$ cat src/rtl/wb_ssp_responder_pkg.sv
`default_nettype none
// ============================================================================
// Module      : wb_ssp_responder_pkg
// Description : Shared constants for the Wishbone-to-SSP responder: register
//               offsets, FSM state encoding, STATUS/CTRL bit positions and a
//               STATUS word packing helper.
// Revision    : 1.0 - initial release
// ============================================================================
package wb_ssp_responder_pkg;

    // Register offsets inside the four-word window
    localparam logic [1:0] OFF_TXDATA = 2'd0;
    localparam logic [1:0] OFF_RXDATA = 2'd1;
    localparam logic [1:0] OFF_STATUS = 2'd2;
    localparam logic [1:0] OFF_CTRL   = 2'd3;

    // FSM state encoding
    localparam logic [3:0] ST_IDLE    = 4'd0;
    localparam logic [3:0] ST_DECODE  = 4'd1;
    localparam logic [3:0] ST_TX_WAIT = 4'd2;
    localparam logic [3:0] ST_SSP_WR  = 4'd3;
    localparam logic [3:0] ST_SSP_RD  = 4'd4;
    localparam logic [3:0] ST_RD_CAP  = 4'd5;
    localparam logic [3:0] ST_REG     = 4'd6;
    localparam logic [3:0] ST_TERM    = 4'd7;
    localparam logic [3:0] ST_HOLD    = 4'd8;

    // STATUS bit indices
    localparam int STAT_TXINTR   = 0;
    localparam int STAT_RXINTR   = 1;
    localparam int STAT_TX_TMO   = 2;
    localparam int STAT_RX_UFLOW = 3;

    // CTRL bit indices
    localparam int CTRL_TXIE = 0;
    localparam int CTRL_RXIE = 1;

    // Pack the STATUS register word from its four source bits
    function automatic logic [31:0] status_word(input logic rx_uflow, input logic tx_tmo,
                                                input logic rxintr, input logic txintr);
        logic [31:0] w;
        w = '0;
        w[STAT_RX_UFLOW] = rx_uflow;
        w[STAT_TX_TMO]   = tx_tmo;
        w[STAT_RXINTR]   = rxintr;
        w[STAT_TXINTR]   = txintr;
        return w;
    endfunction

endpackage
`default_nettype wire

$ cat src/rtl/wb_ssp_responder_if.sv
`default_nettype none
// ============================================================================
// Module      : wb_ssp_responder_if
// Description : Bundles the Wishbone master pins and the SSP peripheral port
//               seen by the responder. slave = responder, master = environment.
// Revision    : 1.0 - initial release
// ============================================================================
interface wb_ssp_responder_if;
    logic [25:0] adr_i;
    logic [31:0] dat_i;
    logic        we_i;
    logic        stb_i;
    logic        cyc_i;
    logic        tagn_i;
    logic [31:0] dat_o;
    logic        ack_o;
    logic        err_o;
    logic        tagn_o;
    logic        ssp_psel_o;
    logic        ssp_pwrite_o;
    logic [7:0]  ssp_pwdata_o;
    logic [7:0]  ssp_prdata_i;
    logic        ssp_txintr_i;
    logic        ssp_rxintr_i;
    logic        irq_o;

    modport slave (
        input  adr_i, dat_i, we_i, stb_i, cyc_i, tagn_i,
        input  ssp_prdata_i, ssp_txintr_i, ssp_rxintr_i,
        output dat_o, ack_o, err_o, tagn_o,
        output ssp_psel_o, ssp_pwrite_o, ssp_pwdata_o, irq_o
    );

    modport master (
        output adr_i, dat_i, we_i, stb_i, cyc_i, tagn_i,
        output ssp_prdata_i, ssp_txintr_i, ssp_rxintr_i,
        input  dat_o, ack_o, err_o, tagn_o,
        input  ssp_psel_o, ssp_pwrite_o, ssp_pwdata_o, irq_o
    );
endinterface
`default_nettype wire

$ cat src/rtl/wb_resp_timeout.sv
`default_nettype none
// ============================================================================
// Module      : wb_resp_timeout
// Description : Stall counter for TXDATA writes. load clears it, count_en
//               advances it, expire flags the WAIT_TIMEOUT-th counted cycle.
// Revision    : 1.0 - initial release
// ============================================================================
module wb_resp_timeout #(
    parameter int WAIT_TIMEOUT = 16
) (
    input  logic clk,
    input  logic rst,
    input  logic load,
    input  logic count_en,
    output logic expire
);
    localparam int                 CNT_W = $clog2(WAIT_TIMEOUT + 1);
    localparam logic [CNT_W-1:0]   LAST  = CNT_W'(WAIT_TIMEOUT - 1);

    logic [CNT_W-1:0] count;

    // Expire on the stall cycle that would bring the count to WAIT_TIMEOUT
    assign expire = count_en && (count == LAST);

    // Count stalled cycles; cleared on load or reset, saturates at expiry
    always_ff @(posedge clk) begin
        if (rst || load) begin
            count <= '0;
        end else if (count_en && !expire) begin
            count <= count + CNT_W'(1);
        end
    end
endmodule
`default_nettype wire

$ cat src/rtl/wb_ssp_responder.sv
`default_nettype none
// ============================================================================
// Module      : wb_ssp_responder
// Description : Wishbone responder for the four-word SSP register window.
//               Converts bus accesses into single-cycle PSEL strobes, returns
//               PRDATA/STATUS/CTRL and terminates with ack or err.
// Revision    : 1.0 - initial release
// ============================================================================
module wb_ssp_responder
    import wb_ssp_responder_pkg::*;
#(
    parameter logic [25:0] BASE_ADDR    = 26'h0010000,
    parameter int          WAIT_TIMEOUT = 16
) (
    input  logic                  clk_i,
    input  logic                  rst_i,
    wb_ssp_responder_if.slave     bus
);
    logic [3:0]  state;
    logic [1:0]  off;
    logic        we;
    logic [7:0]  wbyte;
    logic [31:0] dat_q;
    logic        ack_q;
    logic        err_q;
    logic        tagn_q;
    logic        psel_q;
    logic        pwrite_q;
    logic [7:0]  pwdata_q;
    logic [1:0]  ctrl;
    logic        tx_tmo;
    logic        rx_uflow;

    logic        hit;
    logic        tmr_load;
    logic        tmr_en;
    logic        tmr_expire;
    logic        tmo_set;
    logic        uflow_set;
    logic        status_clr;

    assign hit = bus.cyc_i && bus.stb_i && (bus.adr_i[25:2] == BASE_ADDR[25:2]);

    assign tmr_load   = (state == ST_DECODE);
    assign tmr_en     = (state == ST_TX_WAIT) && bus.ssp_txintr_i;
    assign tmo_set    = tmr_en && tmr_expire;
    assign uflow_set  = (state == ST_SSP_RD) && !psel_q && !bus.ssp_rxintr_i;
    assign status_clr = (state == ST_REG) && (off == OFF_STATUS) && !we;

    wb_resp_timeout #(
        .WAIT_TIMEOUT (WAIT_TIMEOUT)
    ) u_timeout (
        .clk      (clk_i),
        .rst      (rst_i),
        .load     (tmr_load),
        .count_en (tmr_en),
        .expire   (tmr_expire)
    );

    // Sticky STATUS flags: clear-on-read, a same-cycle set takes priority
    always_ff @(posedge clk_i) begin
        if (rst_i) begin
            tx_tmo   <= 1'b0;
            rx_uflow <= 1'b0;
        end else begin
            tx_tmo   <= tmo_set   || (tx_tmo   && !status_clr);
            rx_uflow <= uflow_set || (rx_uflow && !status_clr);
        end
    end

    // Transfer FSM with registered bus and SSP outputs
    always_ff @(posedge clk_i) begin
        if (rst_i) begin
            state    <= ST_IDLE;
            off      <= '0;
            we       <= 1'b0;
            wbyte    <= '0;
            dat_q    <= '0;
            ack_q    <= 1'b0;
            err_q    <= 1'b0;
            tagn_q   <= 1'b0;
            psel_q   <= 1'b0;
            pwrite_q <= 1'b0;
            pwdata_q <= '0;
            ctrl     <= '0;
        end else begin
            case (state)
                ST_IDLE: begin
                    if (hit) begin
                        off    <= bus.adr_i[1:0];
                        we     <= bus.we_i;
                        wbyte  <= bus.dat_i[7:0];
                        tagn_q <= bus.tagn_i;
                        state  <= ST_DECODE;
                    end
                end
                ST_DECODE: begin
                    if (off == OFF_TXDATA && we) begin
                        state <= ST_TX_WAIT;
                    end else if (off == OFF_RXDATA && !we) begin
                        state <= ST_SSP_RD;
                    end else begin
                        state <= ST_REG;
                    end
                end
                ST_TX_WAIT: begin
                    if (!bus.ssp_txintr_i) begin
                        psel_q   <= 1'b1;
                        pwrite_q <= 1'b1;
                        pwdata_q <= wbyte;
                        state    <= ST_SSP_WR;
                    end else if (tmr_expire) begin
                        err_q <= 1'b1;
                        state <= ST_TERM;
                    end
                end
                ST_SSP_WR: begin
                    psel_q   <= 1'b0;
                    pwrite_q <= 1'b0;
                    ack_q    <= 1'b1;
                    state    <= ST_TERM;
                end
                ST_SSP_RD: begin
                    // First cycle checks the RX FIFO, second cycle carries the strobe
                    if (psel_q) begin
                        psel_q <= 1'b0;
                        state  <= ST_RD_CAP;
                    end else if (bus.ssp_rxintr_i) begin
                        psel_q   <= 1'b1;
                        pwrite_q <= 1'b0;
                    end else begin
                        dat_q <= '0;
                        ack_q <= 1'b1;
                        state <= ST_TERM;
                    end
                end
                ST_RD_CAP: begin
                    dat_q <= {24'b0, bus.ssp_prdata_i};
                    ack_q <= 1'b1;
                    state <= ST_TERM;
                end
                ST_REG: begin
                    state <= ST_TERM;
                    if (off == OFF_STATUS && !we) begin
                        dat_q <= status_word(rx_uflow, tx_tmo, bus.ssp_rxintr_i, bus.ssp_txintr_i);
                        ack_q <= 1'b1;
                    end else if (off == OFF_CTRL) begin
                        if (we) begin
                            ctrl <= wbyte[1:0];
                        end else begin
                            dat_q <= {30'b0, ctrl};
                        end
                        ack_q <= 1'b1;
                    end else begin
                        err_q <= 1'b1;
                    end
                end
                ST_TERM: begin
                    ack_q <= 1'b0;
                    err_q <= 1'b0;
                    dat_q <= '0;
                    state <= ST_HOLD;
                end
                ST_HOLD: begin
                    // Wait for the master to drop stb so one cycle is acked once
                    if (!bus.stb_i) begin
                        state <= ST_IDLE;
                    end
                end
                default: begin
                    state <= ST_IDLE;
                end
            endcase
        end
    end

    assign bus.dat_o        = dat_q;
    assign bus.ack_o        = ack_q;
    assign bus.err_o        = err_q;
    assign bus.tagn_o       = tagn_q;
    assign bus.ssp_psel_o   = psel_q;
    assign bus.ssp_pwrite_o = pwrite_q;
    assign bus.ssp_pwdata_o = pwdata_q;
    assign bus.irq_o        = (ctrl[CTRL_TXIE] && !bus.ssp_txintr_i) ||
                              (ctrl[CTRL_RXIE] &&  bus.ssp_rxintr_i);
endmodule
`default_nettype wire

$ cat src/flat_wrapper.sv
// flat-port wrapper written by rule: the top's interface ports become plain ports
module wb_ssp_responder_flat import wb_ssp_responder_pkg::*;
#(
    parameter logic [25:0] BASE_ADDR    = 26'h0010000,
    parameter int          WAIT_TIMEOUT = 16
)
  (clk_i, rst_i, bus_adr_i, bus_dat_i, bus_we_i, bus_stb_i, bus_cyc_i, bus_tagn_i, bus_ssp_prdata_i, bus_ssp_txintr_i, bus_ssp_rxintr_i, bus_dat_o, bus_ack_o, bus_err_o, bus_tagn_o, bus_ssp_psel_o, bus_ssp_pwrite_o, bus_ssp_pwdata_o, bus_irq_o);
  wb_ssp_responder_if bus_i ();
  input  logic clk_i;
  input  logic rst_i;
  input wire logic [$bits(bus_i.adr_i)-1:0] bus_adr_i;
  input wire logic [$bits(bus_i.dat_i)-1:0] bus_dat_i;
  input wire logic [$bits(bus_i.we_i)-1:0] bus_we_i;
  input wire logic [$bits(bus_i.stb_i)-1:0] bus_stb_i;
  input wire logic [$bits(bus_i.cyc_i)-1:0] bus_cyc_i;
  input wire logic [$bits(bus_i.tagn_i)-1:0] bus_tagn_i;
  input wire logic [$bits(bus_i.ssp_prdata_i)-1:0] bus_ssp_prdata_i;
  input wire logic [$bits(bus_i.ssp_txintr_i)-1:0] bus_ssp_txintr_i;
  input wire logic [$bits(bus_i.ssp_rxintr_i)-1:0] bus_ssp_rxintr_i;
  output wire logic [$bits(bus_i.dat_o)-1:0] bus_dat_o;
  output wire logic [$bits(bus_i.ack_o)-1:0] bus_ack_o;
  output wire logic [$bits(bus_i.err_o)-1:0] bus_err_o;
  output wire logic [$bits(bus_i.tagn_o)-1:0] bus_tagn_o;
  output wire logic [$bits(bus_i.ssp_psel_o)-1:0] bus_ssp_psel_o;
  output wire logic [$bits(bus_i.ssp_pwrite_o)-1:0] bus_ssp_pwrite_o;
  output wire logic [$bits(bus_i.ssp_pwdata_o)-1:0] bus_ssp_pwdata_o;
  output wire logic [$bits(bus_i.irq_o)-1:0] bus_irq_o;
  assign bus_i.adr_i = bus_adr_i;
  assign bus_i.dat_i = bus_dat_i;
  assign bus_i.we_i = bus_we_i;
  assign bus_i.stb_i = bus_stb_i;
  assign bus_i.cyc_i = bus_cyc_i;
  assign bus_i.tagn_i = bus_tagn_i;
  assign bus_i.ssp_prdata_i = bus_ssp_prdata_i;
  assign bus_i.ssp_txintr_i = bus_ssp_txintr_i;
  assign bus_i.ssp_rxintr_i = bus_ssp_rxintr_i;
  assign bus_dat_o = bus_i.dat_o;
  assign bus_ack_o = bus_i.ack_o;
  assign bus_err_o = bus_i.err_o;
  assign bus_tagn_o = bus_i.tagn_o;
  assign bus_ssp_psel_o = bus_i.ssp_psel_o;
  assign bus_ssp_pwrite_o = bus_i.ssp_pwrite_o;
  assign bus_ssp_pwdata_o = bus_i.ssp_pwdata_o;
  assign bus_irq_o = bus_i.irq_o;
  wb_ssp_responder #(.BASE_ADDR(BASE_ADDR), .WAIT_TIMEOUT(WAIT_TIMEOUT)) u_core (.clk_i(clk_i), .rst_i(rst_i), .bus(bus_i));
endmodule
$ cat config.mk
export PLATFORM = ihp-sg13g2
export DESIGN_NAME = wb_ssp_responder_flat
export DESIGN_NICKNAME = d
export VERILOG_FILES = /design/src/rtl/wb_ssp_responder_pkg.sv /design/src/rtl/wb_ssp_responder_if.sv /design/src/rtl/wb_resp_timeout.sv /design/src/rtl/wb_ssp_responder.sv /design/src/flat_wrapper.sv
export SDC_FILE = /design/constraint.sdc
export NUM_CORES = 1
export LEC_CHECK = 0
export ABC_AREA = 1
export CORE_MARGIN = 20
export CORE_UTILIZATION = 25
export CTS_BUF_LIST = sg13g2_buf_16
export CTS_CLUSTER_DIAMETER = 200
export DETAILED_ROUTE_END_ITERATION = 8
export DONT_BUFFER_PORTS = 1
export PLACE_DENSITY = 0.49
export SYNTH_ARGS = -nofsm -noshare
export SYNTH_HDL_FRONTEND = slang
export SYNTH_HIERARCHICAL = 1
export SYNTH_SLANG_ARGS = --single-unit
$ cat constraint.sdc
create_clock -name clk_i -period 1.7 [get_ports clk_i]
set_input_delay 0.255 -clock clk_i [delete_from_list [all_inputs] [get_ports clk_i]]
set_output_delay 0.255 -clock clk_i [all_outputs]
set_load 0.01 [all_outputs]
* Word level (Yosys, flattened, before mapping)
Index checks and enable logic that the tools add are counted.
Cells by class: mux-type cells 32, add/subtract/negate cells 1, eq/ne operators 27, reduce and logical (&&, ||, !) cells 44, bitwise gates (word level) 2, divide/modulo/power cells 0, magnitude comparators 0, multipliers 0, shift-type cells 0
Operators by type and width (count):
- 32-bit two-way mux | 5
- 32-bit case mux with 4 select lines | 1
- 4-bit two-way mux | 7
- 4-bit case mux with 7 select lines | 1
- 24-bit by 15-bit == test with 1-bit output (second input constant) | 1
- 1-bit logical AND | 17
- 4-bit by 3-bit == test with 1-bit output (second input constant) | 4
- 2-bit != test (second input constant) | 8
- 4-bit AND reduction | 4
- 1-bit two-way mux | 13
- 5-bit AND reduction | 2
- 1-bit case mux with 3 select lines | 3
- 4-bit by 2-bit == test with 1-bit output (second input constant) | 2
- 4-bit nonzero test | 2
- 1-bit logical NOT | 6
- 3-bit by 2-bit != test with 1-bit output (second input constant) | 2
- 3-bit != test (second input constant) | 2
- 2-bit AND reduction | 3
- 3-bit nonzero test | 2
- 5-bit by 1-bit adder with 5-bit output (second input constant) | 1
- 5-bit by 4-bit == test with 1-bit output (second input constant) | 1
- 2-bit == test (second input constant) | 2
- 4-bit by 1-bit == test with 1-bit output (second input constant) | 1
- 4-bit == test (second input constant) | 1
- other kinds (10) | 15
Storage, ports and cells: memory bits (writable) 0, input port bits 74, memories 0, output and inout port bits 46, bits in read-only memories 0, register bits 69, latch bits 0

* Depth between registers and ports, before layout
Gate-level depths: netlist (run 1).
depth after elaboration 6, depth in mapped cells 11

* Cells and area by module
Netlist (run 1), hierarchy kept.
By module, submodules not included:
- wb_ssp_responder | area an instance 4365.3 um2, cells an instance 338, instances 1
- wb_resp_timeout | area an instance 504.4 um2, cells an instance 35, instances 1

* Worst setup path before layout (run 1)
OpenSTA, ideal clock, no wires.
kind register -> register, from register u_core.state[3], to register u_core.state[2], arrival time 1.163 ns, setup slack 0.417 ns, buffers on the path 0, stages on the path, launching flop included 11, setup time 0.121 ns, clock period less this slack 1.283 ns, data required time 1.579 ns, cell sequence dfrbpq_1 > nor2_2 > nand3_1 > inv_1 > inv_1 > nor2_1 > nor2_2 > nor2_2 > nand2_2 > nand2_1 > nor2b_1
Between the ends: word-level cells in the longest chain between the ends 5
Ends and longest elaborated chain:
- start, declared | RTL line wb_ssp_responder.sv:19 | logic [3:0] state;
- start signal, assigned | RTL line wb_ssp_responder.sv:74 | state <= ST_IDLE;
- start signal, assigned | RTL line wb_ssp_responder.sv:94 | state <= ST_DECODE;
- start signal, assigned | RTL line wb_ssp_responder.sv:99 | state <= ST_TX_WAIT;
- 4-bit by 2-bit == test with 1-bit output | RTL line wb_ssp_responder.sv:45 | assign tmr_en = (state == ST_TX_WAIT) && bus.ssp_txintr_i;
- 1-bit logical AND | RTL line wb_ssp_responder.sv:45
- net u_core.tmr_en | RTL line wb_ssp_responder.sv:36 | logic tmr_en;
- 1-bit logical AND | RTL line wb_resp_timeout.sv:23 | assign expire = count_en && (count == LAST);
- net u_core.tmr_expire | RTL line wb_ssp_responder.sv:37 | logic tmr_expire;
- 3-bit by 2-bit != test with 1-bit output (no source line)
- 4-bit AND reduction (no source line)
The timed path passes the listed nets, and every way through them passes these cells. A chain may end at the register's enable or synchronous reset.

* Worst setup path after layout (run 1)
from register u_core.state[1], to register u_core.state[2]
Same word-level chain as after synthesis.

==> results of run 1 <==
## synthesized netlist by cell type, drive strengths merged (4+ instances only)
master	count
nand2	66
inv	58
nor2	50
dfrbpq	45
a21oi	41
buf	34
nand3	25
o21ai	15
nor2b	8
nor3	5
a22oi	4
nand2b	4
## layout make-up
type                    instances  area [um2]  area share, %
clock buffers                   9         408           7.24
clock inverters                 3        16.3          0.290
inverters                      58         319           5.67
multi-input cells             233        2050           36.3
flip-flops and latches         45        2200           39.1
tie cells                      69         501           8.89
repair buffers                 19         140           2.48
## metrics by stage
step	cells	total power, mW	worst slack (ns)
after floorplan	439	2.09	0.417
after global placement	424	2.22	0.417
after detailed placement	424	2.22	0.413
after CTS	436	3.36	0.392
after global routing	436	3.49	0.270
final	436	3.33	0.397
## layer usage
| metal | global-route usage, % | wire (um) | vias to the layer above |
|---|---|---|---|
| Metal1 | - | - | 1252 |
| Metal2 | 11.3 | 5620 | 937 |
| Metal3 | 7.36 | 4670 | 23 |
| Metal4 | 0 | 130 | 0 |
| Metal5 | 0 | 0 | - |
## cell families (layout without fill, tap and decap cells)
| family | count (synthesis) | after routing | synth area share [%] |
|---|---|---|---|
| AND/OR/NAND/NOR | 168 | 168 | 29.2 |
| buffers and inverters | 92 | 89 | 12.3 |
| AO/OA/AOI/OAI | 63 | 63 | 12.2 |
| flip-flops | 45 | 45 | 45.3 |
| other | 3 | 69 | 0.447 |
| XOR/XNOR | 2 | 2 | 0.596 |
## power by group through the flow
stage	clock [mW]	combinational, mW	sequential (mW)
finish	1.12	0.577	1.64
global route	1.18	0.665	1.65
CTS	1.14	0.575	1.64
detailed placement	0	0.572	1.65
global placement	0	0.574	1.65
floorplan	0	0.463	1.63
## how the worst min path moves through the flow
| stage | from | to | slack, ns | cells past startpoint |
|---|---|---|---|---|
| floorplan | u_core/wbyte[2] | u_core/wbyte[2] | 0.27 | 2 |
| global placement | u_core/u_timeout/count[4] | u_core/u_timeout/count[4] | 0.28 | 2 |
| global route | rst_i | u_core/bus.dat_o[2] | 0.13 | 1 |
| detailed placement | u_core/wbyte[5] | u_core/wbyte[5] | 0.29 | 2 |
| CTS | rst_i | u_core/bus.dat_o[2] | 0.14 | 1 |
| finish | rst_i | u_core/bus.dat_o[2] | 0.15 | 1 |
## registers in the layout, indices dropped and copies added (netlist names), 2 cells and up
register	flops
u_core/bus.dat_o	8
u_core/bus.ssp_pwdata_o	8
u_core/wbyte	8
u_core/u_timeout/count	5
u_core/state	4
u_core/ctrl	2
u_core/off	2
## placed cells by master, fill, tap and decap left out
master / n
buf_1: 18
nand4_1: 2
nand3_1: 25
a21oi_1: 41
and3_1: 1
nor2b_1: 7
buf_16: 9
nor3_1: 4
nand2_2: 8
nand2b_1: 4
inv_2: 2
nor3_2: 1
nand3b_1: 3
xor2_1: 1
nor4_1: 2
a221oi_1: 3
nor2b_2: 1
inv_1: 59
nor2_1: 37
xnor2_1: 1
tielo: 24
o21ai_1: 15
and2_1: 2
buf_2: 1
dfrbpq_1: 45
a22oi_1: 4
nand2_1: 58
nor2_2: 13
tiehi: 45
==> impl_metrics.json, run 1 <==
{
  "routedWlPerCell_um": 23.9,
  "insertion_delay_ns": 0.16,
  "cts_resized": 0,
  "avgSynthCellArea_um2": 13.1,
  "core_um2": 18900,
  "ir_worst_vdd_mv": 15.3,
  "clk_pin_slew_ns": 0.02,
  "grt.total_usage_pct": 4.55,
  "internal-power_mw": 2.53,
  "place_area_um2": 5210,
  "p_leak_nw": 840,
  "antenna_left": 0,
  "dr.pass1.iters": 4,
  "initial_core_util_pct": 25.7,
  "cts_setup_buffers": 0,
  "grt_pass1_wl_um": 16000,
  "yosysTopAreaCell": "dfrbpq_1",
  "combPwrFrac_pct": 17.3,
  "die_h_um": 180,
  "cts_tree": "built",
  "cp_data_required_time_ns": 1.74,
  "final_layout_size_suffix_gt1_share_pct": 8.03,
  "synthFlopType": "dfrbpq_1",
  "vias_per_cell": 5.07,
  "gp_congestion": 0.525,
  "diodes": 0,
  "power_density_nw_per_um2": 590,
  "vias": 2212,
  "yosysUniqueCellTypes": 30,
  "numPortBuffers": 0,
  "cp-end-kind": "flip-flop",
  "drc": 0,
  "worst_pin_slew_ns": 0.267,
  "worstHoldPathType": "in -> reg",
  "switching_share_pct": 24.0,
  "hpwl_um": 8760,
  "area_growth_pct": 15.7,
  "setup-violations-final": 0,
  "overflow": 0,
  "rsz0062_at_grt": "false",
  "antenna_found_initial": 0,
  "hold_buffers": 0,
  "grt_start_max_net_pins": 16,
  "io_pins": 120,
  "hold_ws_ns": 0.145,
  "relSlewSlack_pct": 89.4,
  "timing.fmax_mhz": 767,
  "nNetsFinal": 509,
  "period_needed_ns": 1.30,
  "cp_common_cell": "nor2_2",
  "htreeDepth": 3,
  "crit_path_end": "u_core/state[2]",
  "r2r-start": "u_core/state[1]",
  "critPathBufInv": 3,
  "finalInstanceArea_um2": 5640,
  "drt_wl_total_um": 10400,
  "yosysWarningCount": 5,
  "switching_power_mw": 0.798,
  "synth_area_um2": 4870,
  "drtIter0Drc": 54,
  "seqPwrFrac_pct": 49.1,
  "crit_start": "u_core/state[1]",
  "first_global_vias": 2363,
  "slew_viol_final": 0,
  "critical_path.top_delay_family": "simple AND/OR/NAND/NOR gates",
  "r2r_slack_ns": 0.40,
  "skew_ns": 0.00350,
  "reg2reg_depth": 11,
  "crit_path_top_delay_cell": "dfrbpq_1",
  "cp_data_arrival_time_ns": 1.34,
  "ys_ff_latch": 45,
  "min_period_over_period_pct": 76.7,
  "tns_ns": 0,
  "n_fill_cell": 1326,
  "post-route-util_pct": 29.8,
  "yosysTopAreaCellShare_pct": 45.3,
  "clkSinkCount": 45,
  "yosysSeqAreaShare_pct": 45.3,
  "cts_max_path_buffers": 2,
  "ctsRootBufferMaster": "buf_16",
  "dieArea_um2": 32200,
  "start_kind": "flip-flop",
  "path_class": "reg -> reg",
  "syn-instance-count": 373,
  "hold_violations": 0,
  "drv_fanout": 0,
  "crit_path_cell_trace": "inv_2 > nor2_2 > nand3_1 > inv_1 > inv_1 > nor2_1 > nor2_2 > nor2_2 > nand2_2 > nand2_1 > nor2b_1",
  "crit_fanout": 6,
  "crit_cells": 11,
  "clockPowerShare_pct": 33.5,
  "cap_viol_max_count": 0,
  "yosys-top-cells-area": "dfrbpq_1 45%, nand2_1 8.6%, a21oi_1 7.6%",
  "outcome": "complete, no violations",
  "n_tap_cell": 0,
  "numCtsBuffers": 9,
  "rows": 36,
  "max_stage_delay_ns": 0.21,
  "die_w_um": 180,
  "reg2reg_to": "u_core/state[2]"
}
No activity file was read; power rests on OpenSTA's default activity.
==> run 2: changes to the inputs <==
--- a/config.mk
+++ b/config.mk
@@ -12,7 +12,7 @@
 export CTS_CLUSTER_DIAMETER = 200
 export DETAILED_ROUTE_END_ITERATION = 8
 export DONT_BUFFER_PORTS = 1
-export PLACE_DENSITY = 0.49
+export PLACE_DENSITY = 0.5
 export SYNTH_ARGS = -nofsm -noshare
 export SYNTH_HDL_FRONTEND = slang
 export SYNTH_HIERARCHICAL = 1
==> constraint.sdc (replaced) <==
create_clock -name clk_i -period 1.1 [get_ports clk_i]
set_input_delay 0.165 -clock clk_i [delete_from_list [all_inputs] [get_ports clk_i]]
set_output_delay 0.165 -clock clk_i [all_outputs]
set_load 0.01 [all_outputs]
==> run 2 against run 1 <==
Effect of this change:
- hold slack worse by 0.090 ns
- flip-flop and latch count unchanged
- clock skew about the same
- clock power up 55%
- clock-buffer cell count unchanged
- power up 62%
- final cell count up 7.1%
- via count up 6.1%
- first-iteration DRC count up 81%
- highest routed layer unchanged
==> impl_metrics.json, run 2 (synthesis gave the netlist of run 1 again) <==
{
  "cp_common_cell": "buf_8",
  "dieArea_um2": 32200,
  "outcome": "complete, no violations",
  "n_tap_cell": 0,
  "die_h_um": 180,
  "vias_per_cell": 5.02,
  "max_stage_delay_ns": 0.19,
  "clkSinkCount": 45,
  "slew_viol_final": 0,
  "diodes": 0,
  "numPortBuffers": 0,
  "skew_ns": 0.00301,
  "ir_worst_vdd_mv": 4.86,
  "cp_data_required_time_ns": 1.14,
  "tns_ns": 0,
  "dr.pass1.iters": 4,
  "grt_pass1_wl_um": 15800,
  "die_w_um": 180,
  "cts_max_path_buffers": 2,
  "p_leak_nw": 820,
  "cp_data_arrival_time_ns": 1.10,
  "drt_wl_total_um": 10500,
  "start_kind": "flip-flop",
  "place_inst": 434,
  "rsz0062_at_grt": "true",
  "multi_input_area_um2": 2110,
  "vias": 2346,
  "final_cell_mix": "60 x inv_1, 50 x nand2_1, 45 x tiehi",
  "grt_start_max_net_pins": 16,
  "initial_core_util_pct": 25.7,
  "area_growth_pct": 24.3,
  "antenna_left": 0,
  "routedWlPerCell_um": 22.4,
  "relSlewSlack_pct": 91.2,
  "finalInstanceArea_um2": 6050,
  "place_ws_ns": 0.0136,
  "grt.total_usage_pct": 4.50,
  "final_layout_size_suffix_gt1_share_pct": 15.0,
  "ctsRootBufferMaster": "buf_16",
  "drc": 0,
  "fin_ws_ns": 0.0394,
  "crit_path_cell_trace": "inv_2 > nor2_2 > buf_2 > buf_8 > nand3_1 > buf_8 > buf_8 > o21ai_1 > a21oi_1",
  "crit_path_top_delay_cell": "dfrbpq_2",
  "antenna_found_initial": 0,
  "n_fill_cell": 1316,
  "cts_tree": "built",
  "drv_fanout": 0,
  "hpwl_um": 8510,
  "seq_area_um2": 2210,
  "core_um2": 18900,
  "first_global_vias": 2437,
  "hold_buffers": 0,
  "rows": 36,
  "cap_viol_max_count": 0,
  "cp-end-kind": "flip-flop",
  "hold_violations": 0,
  "worstHoldPathType": "in -> reg",
  "min_period_over_period_pct": 96.4,
  "mostFrequentLayoutCell": "inv_1",
  "drtIter0Drc": 98,
  "io_pins": 120,
  "place_area_um2": 5350,
  "gp_congestion": 0.534,
  "hold_ws_ns": 0.0556,
  "insertion_delay_ns": 0.16,
  "htreeDepth": 3,
  "nNetsFinal": 536,
  "crit_fanout": 8,
  "power_density_nw_per_um2": 892,
  "timing.fmax_mhz": 943,
  "numCtsBuffers": 9,
  "setup-violations-final": 0,
  "finalPower_mw": 5.40,
  "worst_pin_slew_ns": 0.221,
  "overflow": 0,
  "fin_cells": 467,
  "period_needed_ns": 1.06,
  "clk_pin_slew_ns": 0.02,
  "post-route-util_pct": 31.9,
  "path_class": "reg -> reg"
}
[run 2: where the power goes]
part           internal [mW]  switching, mW
registers               2.44         0.0966
logic                  0.442          0.678
clock network           1.21          0.537
total                   4.09           1.31
[run 2: path summary, 6_finish.rpt]
kind,cells past startpoint,slack (ns),endpoint,from
max reg2reg,9,0.04,u_core/bus.ssp_pwdata_o[2],u_core/state[1]
min reg2reg,2,0.29,u_core/wbyte[6],u_core/wbyte[6]
max,9,0.04,u_core/bus.ssp_pwdata_o[2],u_core/state[1]
min,1,0.06,u_core/bus.dat_o[3],rst_i
[run 2: layout make-up]
| class | instances | share of cell area, % |
|---|---|---|
| sequential | 45 | 36.6 |
| timing repair buffer | 46 | 7.56 |
| multi-input combinational | 233 | 34.8 |
| clock inverter | 7 | 0.630 |
| tie | 69 | 8.28 |
| clock buffer | 9 | 6.75 |
| inverter | 58 | 5.37 |
[run 2: repair_timing]
| action | CTS | global route |
|---|---|---|
| pin swaps | 0 | 21 |
| resized for setup | 1 | 27 |
| setup buffers | 0 | 18 |
| setup endpoints to repair | 2 | 25 |
[run 2: metal layers]
metal	GRT usage [%]	wire length, um	vias up
Metal4	0	81	0
Metal5	0	0	-
Metal3	7.42	4790	26
Metal1	-	-	1311
Metal2	11.0	5600	1009
[run 2: worst max-delay path, delay by kind of cell (launching register included)]
kind | cells | cell delay, ns
buffers and inverters | 5 | 0.41
DFF | 1 | 0.19
AOI/OAI and AO/OA | 2 | 0.17
and+or+nand+nor | 2 | 0.17
==> run 3: changes to the inputs <==
--- a/config.mk
+++ b/config.mk
@@ -6,13 +6,15 @@
 export NUM_CORES = 1
 export LEC_CHECK = 0
 export ABC_AREA = 1
+export CELL_PAD_IN_SITES_DETAIL_PLACEMENT = 1
+export CELL_PAD_IN_SITES_GLOBAL_PLACEMENT = 2
 export CORE_MARGIN = 20
 export CORE_UTILIZATION = 25
-export CTS_BUF_LIST = sg13g2_buf_16
+export CTS_BUF_LIST = sg13g2_buf_8
 export CTS_CLUSTER_DIAMETER = 200
 export DETAILED_ROUTE_END_ITERATION = 8
 export DONT_BUFFER_PORTS = 1
-export PLACE_DENSITY = 0.5
+export PLACE_DENSITY = 0.72
 export SYNTH_ARGS = -nofsm -noshare
 export SYNTH_HDL_FRONTEND = slang
 export SYNTH_HIERARCHICAL = 1
==> run 3 against run 2 <==
Effect of this change:
- combinational power is 11% higher
- via count is 1.2% higher
- hold slack worse by 0.015 ns
- clock-buffer cell count stayed put
- worst setup slack worse by 0.011 ns
- critical path depth stayed put
- non-clock buffer count is 3 lower
- register-to-register slack hardly changed
- fmax is 1.0% lower
- global-route usage is 0.31 points higher
- die area stayed put
- highest routed layer unchanged
==> impl_metrics.json, run 3 (synthesis gave the netlist of run 1 again) <==
{
  "period_needed_ns": 1.07,
  "ctsRootBufferMaster": "buf_8",
  "vias_per_cell": 5.11,
  "n_tap_cell": 0,
  "max_stage_delay_ns": 0.20,
  "cts_max_path_buffers": 2,
  "drc": 0,
  "antenna_left": 0,
  "gp_congestion": 0.523,
  "timing.fmax_mhz": 933,
  "ir_worst_vdd_mv": 6.99,
  "grt_pass1_wl_um": 17000,
  "diodes": 0,
  "antenna_found_initial": 0,
  "numPortBuffers": 0,
  "vias": 2373,
  "die_w_um": 180,
  "cap_viol_max_count": 0,
  "start_kind": "flip-flop",
  "clkSinkCount": 45,
  "nNetsFinal": 533,
  "worst_pin_slew_ns": 0.200,
  "final_layout_size_suffix_gt1_share_pct": 16.4,
  "slew_viol_final": 0,
  "hold_violations": 0,
  "core_um2": 18900,
  "finalPower_mw": 4.85,
  "crit_path_top_delay_cell": "dfrbpq_2",
  "power_density_nw_per_um2": 828,
  "crit_fanout": 3,
  "dr_wl_metal4_um": 93,
  "cp_common_cell": "nor2_2",
  "clk_pin_slew_ns": 0.03,
  "setup-violations-final": 0,
  "grt.total_usage_pct": 4.81,
  "first_global_vias": 2489,
  "htreeDepth": 3,
  "worstHoldPathType": "in -> reg",
  "place_ws_ns": -0.0307,
  "area_growth_pct": 20.3,
  "hold_buffers": 0,
  "skew_ns": 0.00474,
  "drt_wl_total_um": 11600,
  "routedWlPerCell_um": 24.9,
  "drv_fanout": 0,
  "cp-end-kind": "flip-flop",
  "initial_core_util_pct": 25.7,
  "io_pins": 120,
  "dr.pass1.iters": 4,
  "post-route-util_pct": 30.9,
  "cp_data_required_time_ns": 1.16,
  "wl_metal3_um": 4770,
  "rows": 36,
  "drtIter0Drc": 99,
  "p_leak_nw": 792,
  "numCtsBuffers": 9,
  "crit_path_cell_trace": "nor2_2 > nand3_1 > inv_2 > inv_2 > nor2_2 > nand3b_1 > and3_1 > a21oi_2 > nor2_2",
  "wl_metal2_um": 6700,
  "fin_ws_ns": 0.0284,
  "outcome": "complete, no violations",
  "dieArea_um2": 32200,
  "n_fill_cell": 1450,
  "overflow": 0,
  "hpwl_um": 9550,
  "final_cell_mix": "58 x inv_1, 52 x nand2_1, 45 x tiehi",
  "place_inst": 436,
  "fin_cells": 464,
  "cp_data_arrival_time_ns": 1.13,
  "rsz0062_at_grt": "true",
  "insertion_delay_ns": 0.18,
  "mostFrequentLayoutCell": "inv_1",
  "min_period_over_period_pct": 97.4,
  "die_h_um": 180,
  "hold_ws_ns": 0.0408,
  "path_class": "reg -> reg",
  "cts_tree": "built",
  "relSlewSlack_pct": 92.0,
  "grt_start_max_net_pins": 16
}
## run 3: report_power, final
part,switching (mW),internal (mW)
Clock,0.462,0.621
Combinational,0.719,0.520
Sequential,0.0989,2.43
Total,1.28,3.57
## run 3: repair_timing
item	4_1_cts	5_1_grt
endpoints found under the setup margin	9	27
resized for setup	2	26
setup buffers	4	9
pin swaps	4	12
endpoints found under the hold margin	0	0
## run 3: per-layer routing
layer	GRT usage [%]	vias up	part of all wire, %
Metal1	-	1301	-
Metal2	12.4	1042	58
Metal3	7.36	30	41
Metal4	0	0	0.80
Metal5	0	-	0
## run 3: worst paths after layout
kind / slack (ns) / end / cells after the start / start
worst max-delay path: 0.03 / u_core/bus.err_o / 9 / u_core/state[2]
worst min-delay path: 0.04 / u_core/state[1] / 1 / rst_i
worst max register to register: 0.03 / u_core/bus.err_o / 9 / u_core/state[2]
worst min register to register: 0.29 / u_core/wbyte[4] / 2 / u_core/wbyte[4]
## run 3: through the flow
| stage | cell area [um2] | TNS (ns) |
|---|---|---|
| floorplan | 5360 | -0.0853 |
| global placement | 5410 | 0 |
| detailed placement | 5410 | -0.0551 |
| CTS | 5700 | 0 |
| global route | 5860 | -0.548 |
| finish | 5860 | 0 |
## run 3: final cells by class
class | instances | area, um2 | area share [%]
clock inverter | 7 | 38.1 | 0.650
inverter | 58 | 328 | 5.60
multi-input combinational | 233 | 2140 | 36.5
tie | 69 | 501 | 8.54
sequential | 45 | 2210 | 37.7
timing repair buffer | 43 | 432 | 7.37
clock buffer | 9 | 212 | 3.62
## run 3: critical path, delay by kind of cell, from the launching register on
family | cells | cell delay, ns
and+or+nand+nor | 6 | 0.61
DFF | 1 | 0.20
buffers and inverters | 2 | 0.08
AOI/OAI and AO/OA | 1 | 0.06
